--- src/rtl/pit_bus_pkg.sv ---
// Shared encodings for the 8254 bus master: request ops, FSM states and
// control-word fields.
package pit_bus_pkg;

  localparam logic [1:0] OP_WR      = 2'd0;
  localparam logic [1:0] OP_RD      = 2'd1;
  localparam logic [1:0] OP_LOAD16  = 2'd2;
  localparam logic [1:0] OP_LATCH16 = 2'd3;

  localparam logic [1:0] ADDR_CWR   = 2'b11;
  localparam logic [1:0] RW_LATCH   = 2'b00;
  localparam logic [1:0] RW_LSB_MSB = 2'b11;

  typedef enum logic [2:0] {
    StIdle,
    StSetup,
    StStrobe,
    StHold,
    StGap,
    StResp
  } pit_state_e;

  // Control word layout: SC1 SC0 RW1 RW0 M2 M1 M0 BCD.
  function automatic logic [7:0] pit_cw(input logic [1:0] sc, input logic [1:0] rw,
                                        input logic [2:0] mode, input logic bcd);
    return {sc, rw, mode, bcd};
  endfunction

endpackage

--- src/rtl/pit_bus_cycle.sv ---
// Single byte-cycle timing engine: SETUP, STROBE and HOLD phases with read
// capture on the final strobe edge. Starts one cycle after start_i is seen idle.
module pit_bus_cycle
  import pit_bus_pkg::*;
#(
  parameter int unsigned SETUP_CYC  = 1,
  parameter int unsigned STROBE_CYC = 2,
  parameter int unsigned HOLD_CYC   = 1
) (
  input  logic       clk_i,
  input  logic       rst_i,
  input  logic       start_i,
  input  logic       we_i,
  input  logic [1:0] addr_i,
  input  logic [7:0] wdata_i,
  input  logic [7:0] data_in_i,
  output logic       done_o,
  output logic       cs_n_o,
  output logic       rd_n_o,
  output logic       wr_n_o,
  output logic       a1_o,
  output logic       a0_o,
  output logic [7:0] data_out_o,
  output logic       data_oe_o,
  output logic [7:0] rdata_o
);

  pit_state_e state_q;
  logic [7:0] cnt_q;
  logic       we_q;
  logic       cs_n_q, rd_n_q, wr_n_q, oe_q;
  logic [1:0] addr_q;
  logic [7:0] dout_q, rdata_q;

  // Phase sequencing with registered bus outputs.
  always_ff @(posedge clk_i) begin
    if (rst_i) begin
      state_q <= StIdle;
      cnt_q   <= 8'd0;
      we_q    <= 1'b0;
      cs_n_q  <= 1'b1;
      rd_n_q  <= 1'b1;
      wr_n_q  <= 1'b1;
      oe_q    <= 1'b0;
      addr_q  <= 2'b00;
      dout_q  <= 8'h00;
      rdata_q <= 8'h00;
    end else begin
      unique case (state_q)
        StIdle: begin
          if (start_i) begin
            state_q <= StSetup;
            cnt_q   <= 8'd0;
            we_q    <= we_i;
            cs_n_q  <= 1'b0;
            addr_q  <= addr_i;
            dout_q  <= we_i ? wdata_i : 8'h00;
            oe_q    <= we_i;
          end
        end
        StSetup: begin
          if (cnt_q == 8'(SETUP_CYC - 1)) begin
            state_q <= StStrobe;
            cnt_q   <= 8'd0;
            wr_n_q  <= ~we_q;
            rd_n_q  <= we_q;
          end else begin
            cnt_q <= cnt_q + 8'd1;
          end
        end
        StStrobe: begin
          if (cnt_q == 8'(STROBE_CYC - 1)) begin
            state_q <= StHold;
            cnt_q   <= 8'd0;
            wr_n_q  <= 1'b1;
            rd_n_q  <= 1'b1;
            if (!we_q) rdata_q <= data_in_i;
          end else begin
            cnt_q <= cnt_q + 8'd1;
          end
        end
        StHold: begin
          if (cnt_q == 8'(HOLD_CYC - 1)) begin
            state_q <= StIdle;
            cnt_q   <= 8'd0;
            cs_n_q  <= 1'b1;
            oe_q    <= 1'b0;
            dout_q  <= 8'h00;
          end else begin
            cnt_q <= cnt_q + 8'd1;
          end
        end
        default: state_q <= StIdle;
      endcase
    end
  end

  // Done flags the last HOLD cycle so the sequencer can react on the same edge.
  assign done_o     = (state_q == StHold) && (cnt_q == 8'(HOLD_CYC - 1));
  assign cs_n_o     = cs_n_q;
  assign rd_n_o     = rd_n_q;
  assign wr_n_o     = wr_n_q;
  assign a1_o       = addr_q[1];
  assign a0_o       = addr_q[0];
  assign data_out_o = dout_q;
  assign data_oe_o  = oe_q;
  assign rdata_o    = rdata_q;

endmodule

--- src/rtl/pit_bus_master.sv ---
// Request sequencer for the 8254 bus: accepts one command, issues 1 or 3 byte
// cycles through pit_bus_cycle and returns a single-cycle response.
module pit_bus_master
  import pit_bus_pkg::*;
#(
  parameter int unsigned SETUP_CYC  = 1,
  parameter int unsigned STROBE_CYC = 2,
  parameter int unsigned HOLD_CYC   = 1
) (
  input  logic        clk,
  input  logic        rst,
  input  logic        req_valid,
  output logic        req_ready,
  input  logic [1:0]  req_op,
  input  logic [1:0]  req_addr,
  input  logic [2:0]  req_mode,
  input  logic        req_bcd,
  input  logic [15:0] req_data,
  output logic        rsp_valid,
  output logic        rsp_err,
  output logic [15:0] rsp_data,
  output logic        cs_n,
  output logic        rd_n,
  output logic        wr_n,
  output logic        a1,
  output logic        a0,
  output logic [7:0]  data_out,
  output logic        data_oe,
  input  logic [7:0]  data_in
);

  // StSetup here means "a byte cycle is in flight in the engine".
  pit_state_e  state_q;
  logic        req_ready_q, start_q;
  logic        rsp_valid_q, rsp_err_q;
  logic [15:0] rsp_data_q;
  logic [1:0]  op_q, addr_q, idx_q;
  logic [2:0]  mode_q;
  logic        bcd_q;
  logic [15:0] data_q;
  logic [7:0]  lsb_q;

  logic        cyc_we, cyc_done, last_byte;
  logic [1:0]  cyc_addr;
  logic [7:0]  cyc_wdata, cyc_rdata;

  // Select address/direction/data of the current byte within the op.
  always_comb begin
    cyc_we    = 1'b1;
    cyc_addr  = addr_q;
    cyc_wdata = data_q[7:0];
    case (op_q)
      OP_RD: cyc_we = 1'b0;
      OP_LOAD16: begin
        if (idx_q == 2'd0) begin
          cyc_addr  = ADDR_CWR;
          cyc_wdata = pit_cw(addr_q, RW_LSB_MSB, mode_q, bcd_q);
        end else if (idx_q == 2'd2) begin
          cyc_wdata = data_q[15:8];
        end
      end
      OP_LATCH16: begin
        if (idx_q == 2'd0) begin
          cyc_addr  = ADDR_CWR;
          cyc_wdata = pit_cw(addr_q, RW_LATCH, 3'b000, 1'b0);
        end else begin
          cyc_we    = 1'b0;
          cyc_wdata = 8'h00;
        end
      end
      default: ;
    endcase
  end

  assign last_byte = (op_q == OP_WR) || (op_q == OP_RD) || (idx_q == 2'd2);

  // Command sequencer with registered handshake and response outputs.
  always_ff @(posedge clk) begin
    if (rst) begin
      state_q     <= StIdle;
      req_ready_q <= 1'b1;
      start_q     <= 1'b0;
      rsp_valid_q <= 1'b0;
      rsp_err_q   <= 1'b0;
      rsp_data_q  <= 16'h0000;
      op_q        <= OP_WR;
      addr_q      <= 2'b00;
      idx_q       <= 2'd0;
      mode_q      <= 3'b000;
      bcd_q       <= 1'b0;
      data_q      <= 16'h0000;
      lsb_q       <= 8'h00;
    end else begin
      start_q     <= 1'b0;
      rsp_valid_q <= 1'b0;
      rsp_err_q   <= 1'b0;
      case (state_q)
        StIdle: begin
          if (req_valid && req_ready_q) begin
            req_ready_q <= 1'b0;
            op_q        <= req_op;
            addr_q      <= req_addr;
            mode_q      <= req_mode;
            bcd_q       <= req_bcd;
            data_q      <= req_data;
            idx_q       <= 2'd0;
            // Counter select 3 is the control register itself: reject.
            if ((req_op == OP_LOAD16 || req_op == OP_LATCH16) && req_addr == ADDR_CWR) begin
              state_q     <= StResp;
              rsp_valid_q <= 1'b1;
              rsp_err_q   <= 1'b1;
              rsp_data_q  <= 16'h0000;
            end else begin
              state_q <= StSetup;
              start_q <= 1'b1;
            end
          end
        end
        StSetup: begin
          if (cyc_done) begin
            if (last_byte) begin
              state_q     <= StResp;
              rsp_valid_q <= 1'b1;
              if (op_q == OP_RD)           rsp_data_q <= {8'h00, cyc_rdata};
              else if (op_q == OP_LATCH16) rsp_data_q <= {cyc_rdata, lsb_q};
              else                         rsp_data_q <= 16'h0000;
            end else begin
              state_q <= StGap;
              start_q <= 1'b1;
              idx_q   <= idx_q + 2'd1;
              if (idx_q == 2'd1) lsb_q <= cyc_rdata;
            end
          end
        end
        StGap: state_q <= StSetup;
        StResp: begin
          state_q     <= StIdle;
          req_ready_q <= 1'b1;
        end
        default: state_q <= StIdle;
      endcase
    end
  end

  pit_bus_cycle #(
    .SETUP_CYC (SETUP_CYC),
    .STROBE_CYC(STROBE_CYC),
    .HOLD_CYC  (HOLD_CYC)
  ) u_cycle (
    .clk_i     (clk),
    .rst_i     (rst),
    .start_i   (start_q),
    .we_i      (cyc_we),
    .addr_i    (cyc_addr),
    .wdata_i   (cyc_wdata),
    .data_in_i (data_in),
    .done_o    (cyc_done),
    .cs_n_o    (cs_n),
    .rd_n_o    (rd_n),
    .wr_n_o    (wr_n),
    .a1_o      (a1),
    .a0_o      (a0),
    .data_out_o(data_out),
    .data_oe_o (data_oe),
    .rdata_o   (cyc_rdata)
  );

  assign req_ready = req_ready_q;
  assign rsp_valid = rsp_valid_q;
  assign rsp_err   = rsp_err_q;
  assign rsp_data  = rsp_data_q;

endmodule

--- config.mk ---
export PLATFORM = ihp-sg13g2
export DESIGN_NAME = pit_bus_master
export DESIGN_NICKNAME = d
export VERILOG_FILES = /design/src/rtl/pit_bus_pkg.sv /design/src/rtl/pit_bus_cycle.sv /design/src/rtl/pit_bus_master.sv
export SDC_FILE = /design/constraint.sdc
export NUM_CORES = 1
export LEC_CHECK = 0
export BUFFER_PORTS_ARGS = -buffer_cell sg13g2_buf_4
export CORE_ASPECT_RATIO = 0.5
export CORE_MARGIN = 20
export CORE_UTILIZATION = 40
export CTS_CLUSTER_DIAMETER = 30
export DETAILED_ROUTE_END_ITERATION = 7
export GPL_ROUTABILITY_DRIVEN = 0
export SLEW_MARGIN = 20
export SYNTH_ARGS = -nofsm -noshare
export SYNTH_HDL_FRONTEND = slang
export SYNTH_SLANG_ARGS = --single-unit
--- constraint.sdc ---
create_clock -name clk -period 1.51 [get_ports clk]
set_clock_uncertainty 0.1 [all_clocks]
set_input_delay 0.302 -clock clk [delete_from_list [all_inputs] [get_ports clk]]
set_output_delay 0.302 -clock clk [all_outputs]
set_load 0.02 [all_outputs]
==> impl_metrics.csv <==
group,metric,value,unit
timing,min_period,1430,ps
critical_path,critPathLaunchType,"flop",
global_routing,overflow,0,
route,drtPass1Iterations,4,
yosys,synth_seq_cells,89,
clock_tree,htreeDepth,4,
timing,hold_viol,0,
placement,port_buffers,67,
power_and_ir_drop,vdd_drop_max,0.00832,V
outcome,status,"complete, but fails checks",
route,vias,3693,
cells_and_area,final_cell_mix,"dfrbpq_1 (89), tiehi (89), nand2_1 (71), buf_4 (69), a21oi_1 (56)",
die,die-area,0.0345,sq mm
critical_path,reg2reg_depth,4,
die,die_h,142,um
cells_and_area,seq_area,0.00436,sq mm
clock_tree,clockBufferDepth,2,
route,drc,0,
timing,tightest_slew,264,ps
die,initial_core_util,41.5,%
yosys,syn_avg_cell_area,16.6,sq um
placement,dp_hpwl,12500,um
yosys,ys_seq_area_share,52.6,%
global_routing,antenna_found_initial,0,
critical_path,critPathKind,"flop to flop",
clock_tree,clk_latency,300,ps
global_routing,gr-usage-all-layers,6.37,%
yosys,synth.area.top_cells,"dfrbpq_1 (53%), nand2_1 (6.2%), a21oi_1 (6.1%)",
clock_tree,cts-buffers-inserted,17,
yosys,synthCells,499,
clock_tree,cts-root-buf,"buf_8",
route,initialDrtViolationCount,134,
timing,max_slew_margin,89.5,%
die,die_w,244,um
die,rows,26,
cells_and_area,drive_gt1_share,14.1,%
timing,rsz0062_at_grt,"false",
cells_and_area,fill_cells,1133,
power_and_ir_drop,leakagePower,645,nW
clock_tree,cts_hold_buffers,0,
critical_path,cp_max_fo,8,
outcome,violations,"max-fanout violations",
route,wl_per_cell,23.3,um
timing,setup-tns-final,0,ps
route,drt-vias-per-instance,5.42,
route,wl_metal4,49,um
cells_and_area,fin_util,53.0,%
clock_tree,cts_tree,"done",
timing,setup_viol,0,
timing,drv_fanout,1,
global_routing,grt_first_pass_wirelength,25400,um
die,core_area,0.0200,sq mm
cells_and_area,area_delta_synth_final,27.6,%
critical_path,crit_path_end_kind,"flop",
timing,fmax,698,MHz
clock_tree,clkSinkCount,89,
clock_tree,path_clk_slew,30,ps
route,wl_metal2,8650,um
timing,slew_viol_final,0,
global_routing,grt_max_degree,17,
die,taps,0,
die,io-pin-count,68,
min_path,hold_depth,3,
clock_tree,cts_resized,0,
critical_path,required,1590,ps
yosys,synthFlopType,"dfrbpq_1",
timing,period_share,94.9,%
yosys,ys_types,34,
route,wl_metal3,7140,um
yosys,yosys_warnings,1,
cells_and_area,nets,711,
critical_path,cp.arrival,1510,ps
cells_and_area,multi_input_comb_area,0.00333,sq mm
yosys,yosysTopAreaCell,"dfrbpq_1",
min_path,min_path_type,"primary input to flop",
global_routing,grt_pass1_vias,4019,
route,ant_nets,0,
power_and_ir_drop,p_per_area,563,mW/mm^2
yosys,synthDominantCellAreaShare,52.6,%
job,drv_cap,0,
yosys,netlist_area,0.00829,sq mm
clock_tree,cts_setup_buffers,0,
cells_and_area,n_antenna_cell,0,
route,routed_wl,15800,um
-- critical path, stage by stage (launching register included) --
cell	delay, ps
dfrbpq_1	220
or4_1	300
or4_1	260
nor2_2	220
mux2_1	220
-- metal layers --
layer,GRT usage [%],part of all wire [%]
Metal5,0,0
Metal4,0,0.31
Metal3,10.5,45
Metal2,15.6,55
-- Yosys cell counts (4+ instances only) --
library cell	n
and3_1	4
buf_8	5
buf_1	20
nand2b_1	7
and2_1	26
nor4_1	4
nand4_1	12
nor3_1	14
buf_2	16
a22oi_1	4
nor2_1	27
a21oi_1	56
a221oi_1	6
mux2_1	19
nand2_1	71
inv_1	17
o21ai_1	42
nand3_1	26
dfrbpq_1	89
or2_1	4
nor2b_1	8
-- per-stage QoR --
stage | setup slack (ps) | cell area (sq um) | instances | total power [mW] | hold WS (ps)
after global routing | 5.47 | 10600 | 681 | 6.13 | 57.3
after global placement | 110 | 9790 | 657 | 3.63 | 186
final | 76.5 | 10600 | 681 | 5.95 | 73.8
after floorplan | 267 | 8930 | 587 | 3.51 | 175
after CTS | 81.3 | 10600 | 681 | 6.00 | 51.7
after detailed placement | 75.9 | 9790 | 657 | 3.64 | 190
-- state kept, by name (all words and copies together) (netlist names), 2 cells and up --
signal	flops
u_cycle.data_out_o	8
u_cycle.cnt_q	8
state_q	2
u_cycle.rdata_o	8
data_q	16
addr_q	2
idx_q	2
rsp_data	16
u_cycle.state_q	2
mode_q	3
lsb_q	8
u_cycle.addr_q	2
op_q	2
-- power by group --
group          switching, mW  total, mW  internal (mW)
logic                  0.182      0.310          0.127
clock network          0.744       2.34           1.60
registers             0.0328       3.30           3.27
total                  0.959       5.95           4.99
-- final timing paths --
path	from	end	slack, ps
worst max-delay path	u_cycle.cnt_q[4]$_SDFFE_PP0P_	rsp_data[7]$_SDFFE_PP0P_	80
worst max register to register	u_cycle.cnt_q[4]$_SDFFE_PP0P_	rsp_data[7]$_SDFFE_PP0P_	80
worst min register to register	u_cycle.data_out_o[7]$_SDFFE_PP0P_	u_cycle.data_out_o[7]$_SDFFE_PP0P_	190
worst min-delay path	req_mode[0]	mode_q[0]$_SDFFE_PP0P_	70
-- final cells by class --
class                           count  share of cell area, %
Clock inverter                      7                  0.360
Clock buffer                       17                   7.09
Sequential cell                    89                   41.2
Inverter                           17                  0.875
Multi-Input combinational cell    347                   31.5
Timing Repair Buffer              115                   12.8
Tie cell                           89                   6.11
-- cells by family after synthesis --
kind of cell,synth area share (%)
compound gates,12.5
xor+xnor,0.525
buf+inv,7.11
flops,52.6
mux,4.16
other cells,0.0876
simple gates,23.0
Note: power is estimated with default switching activity, not from simulation.
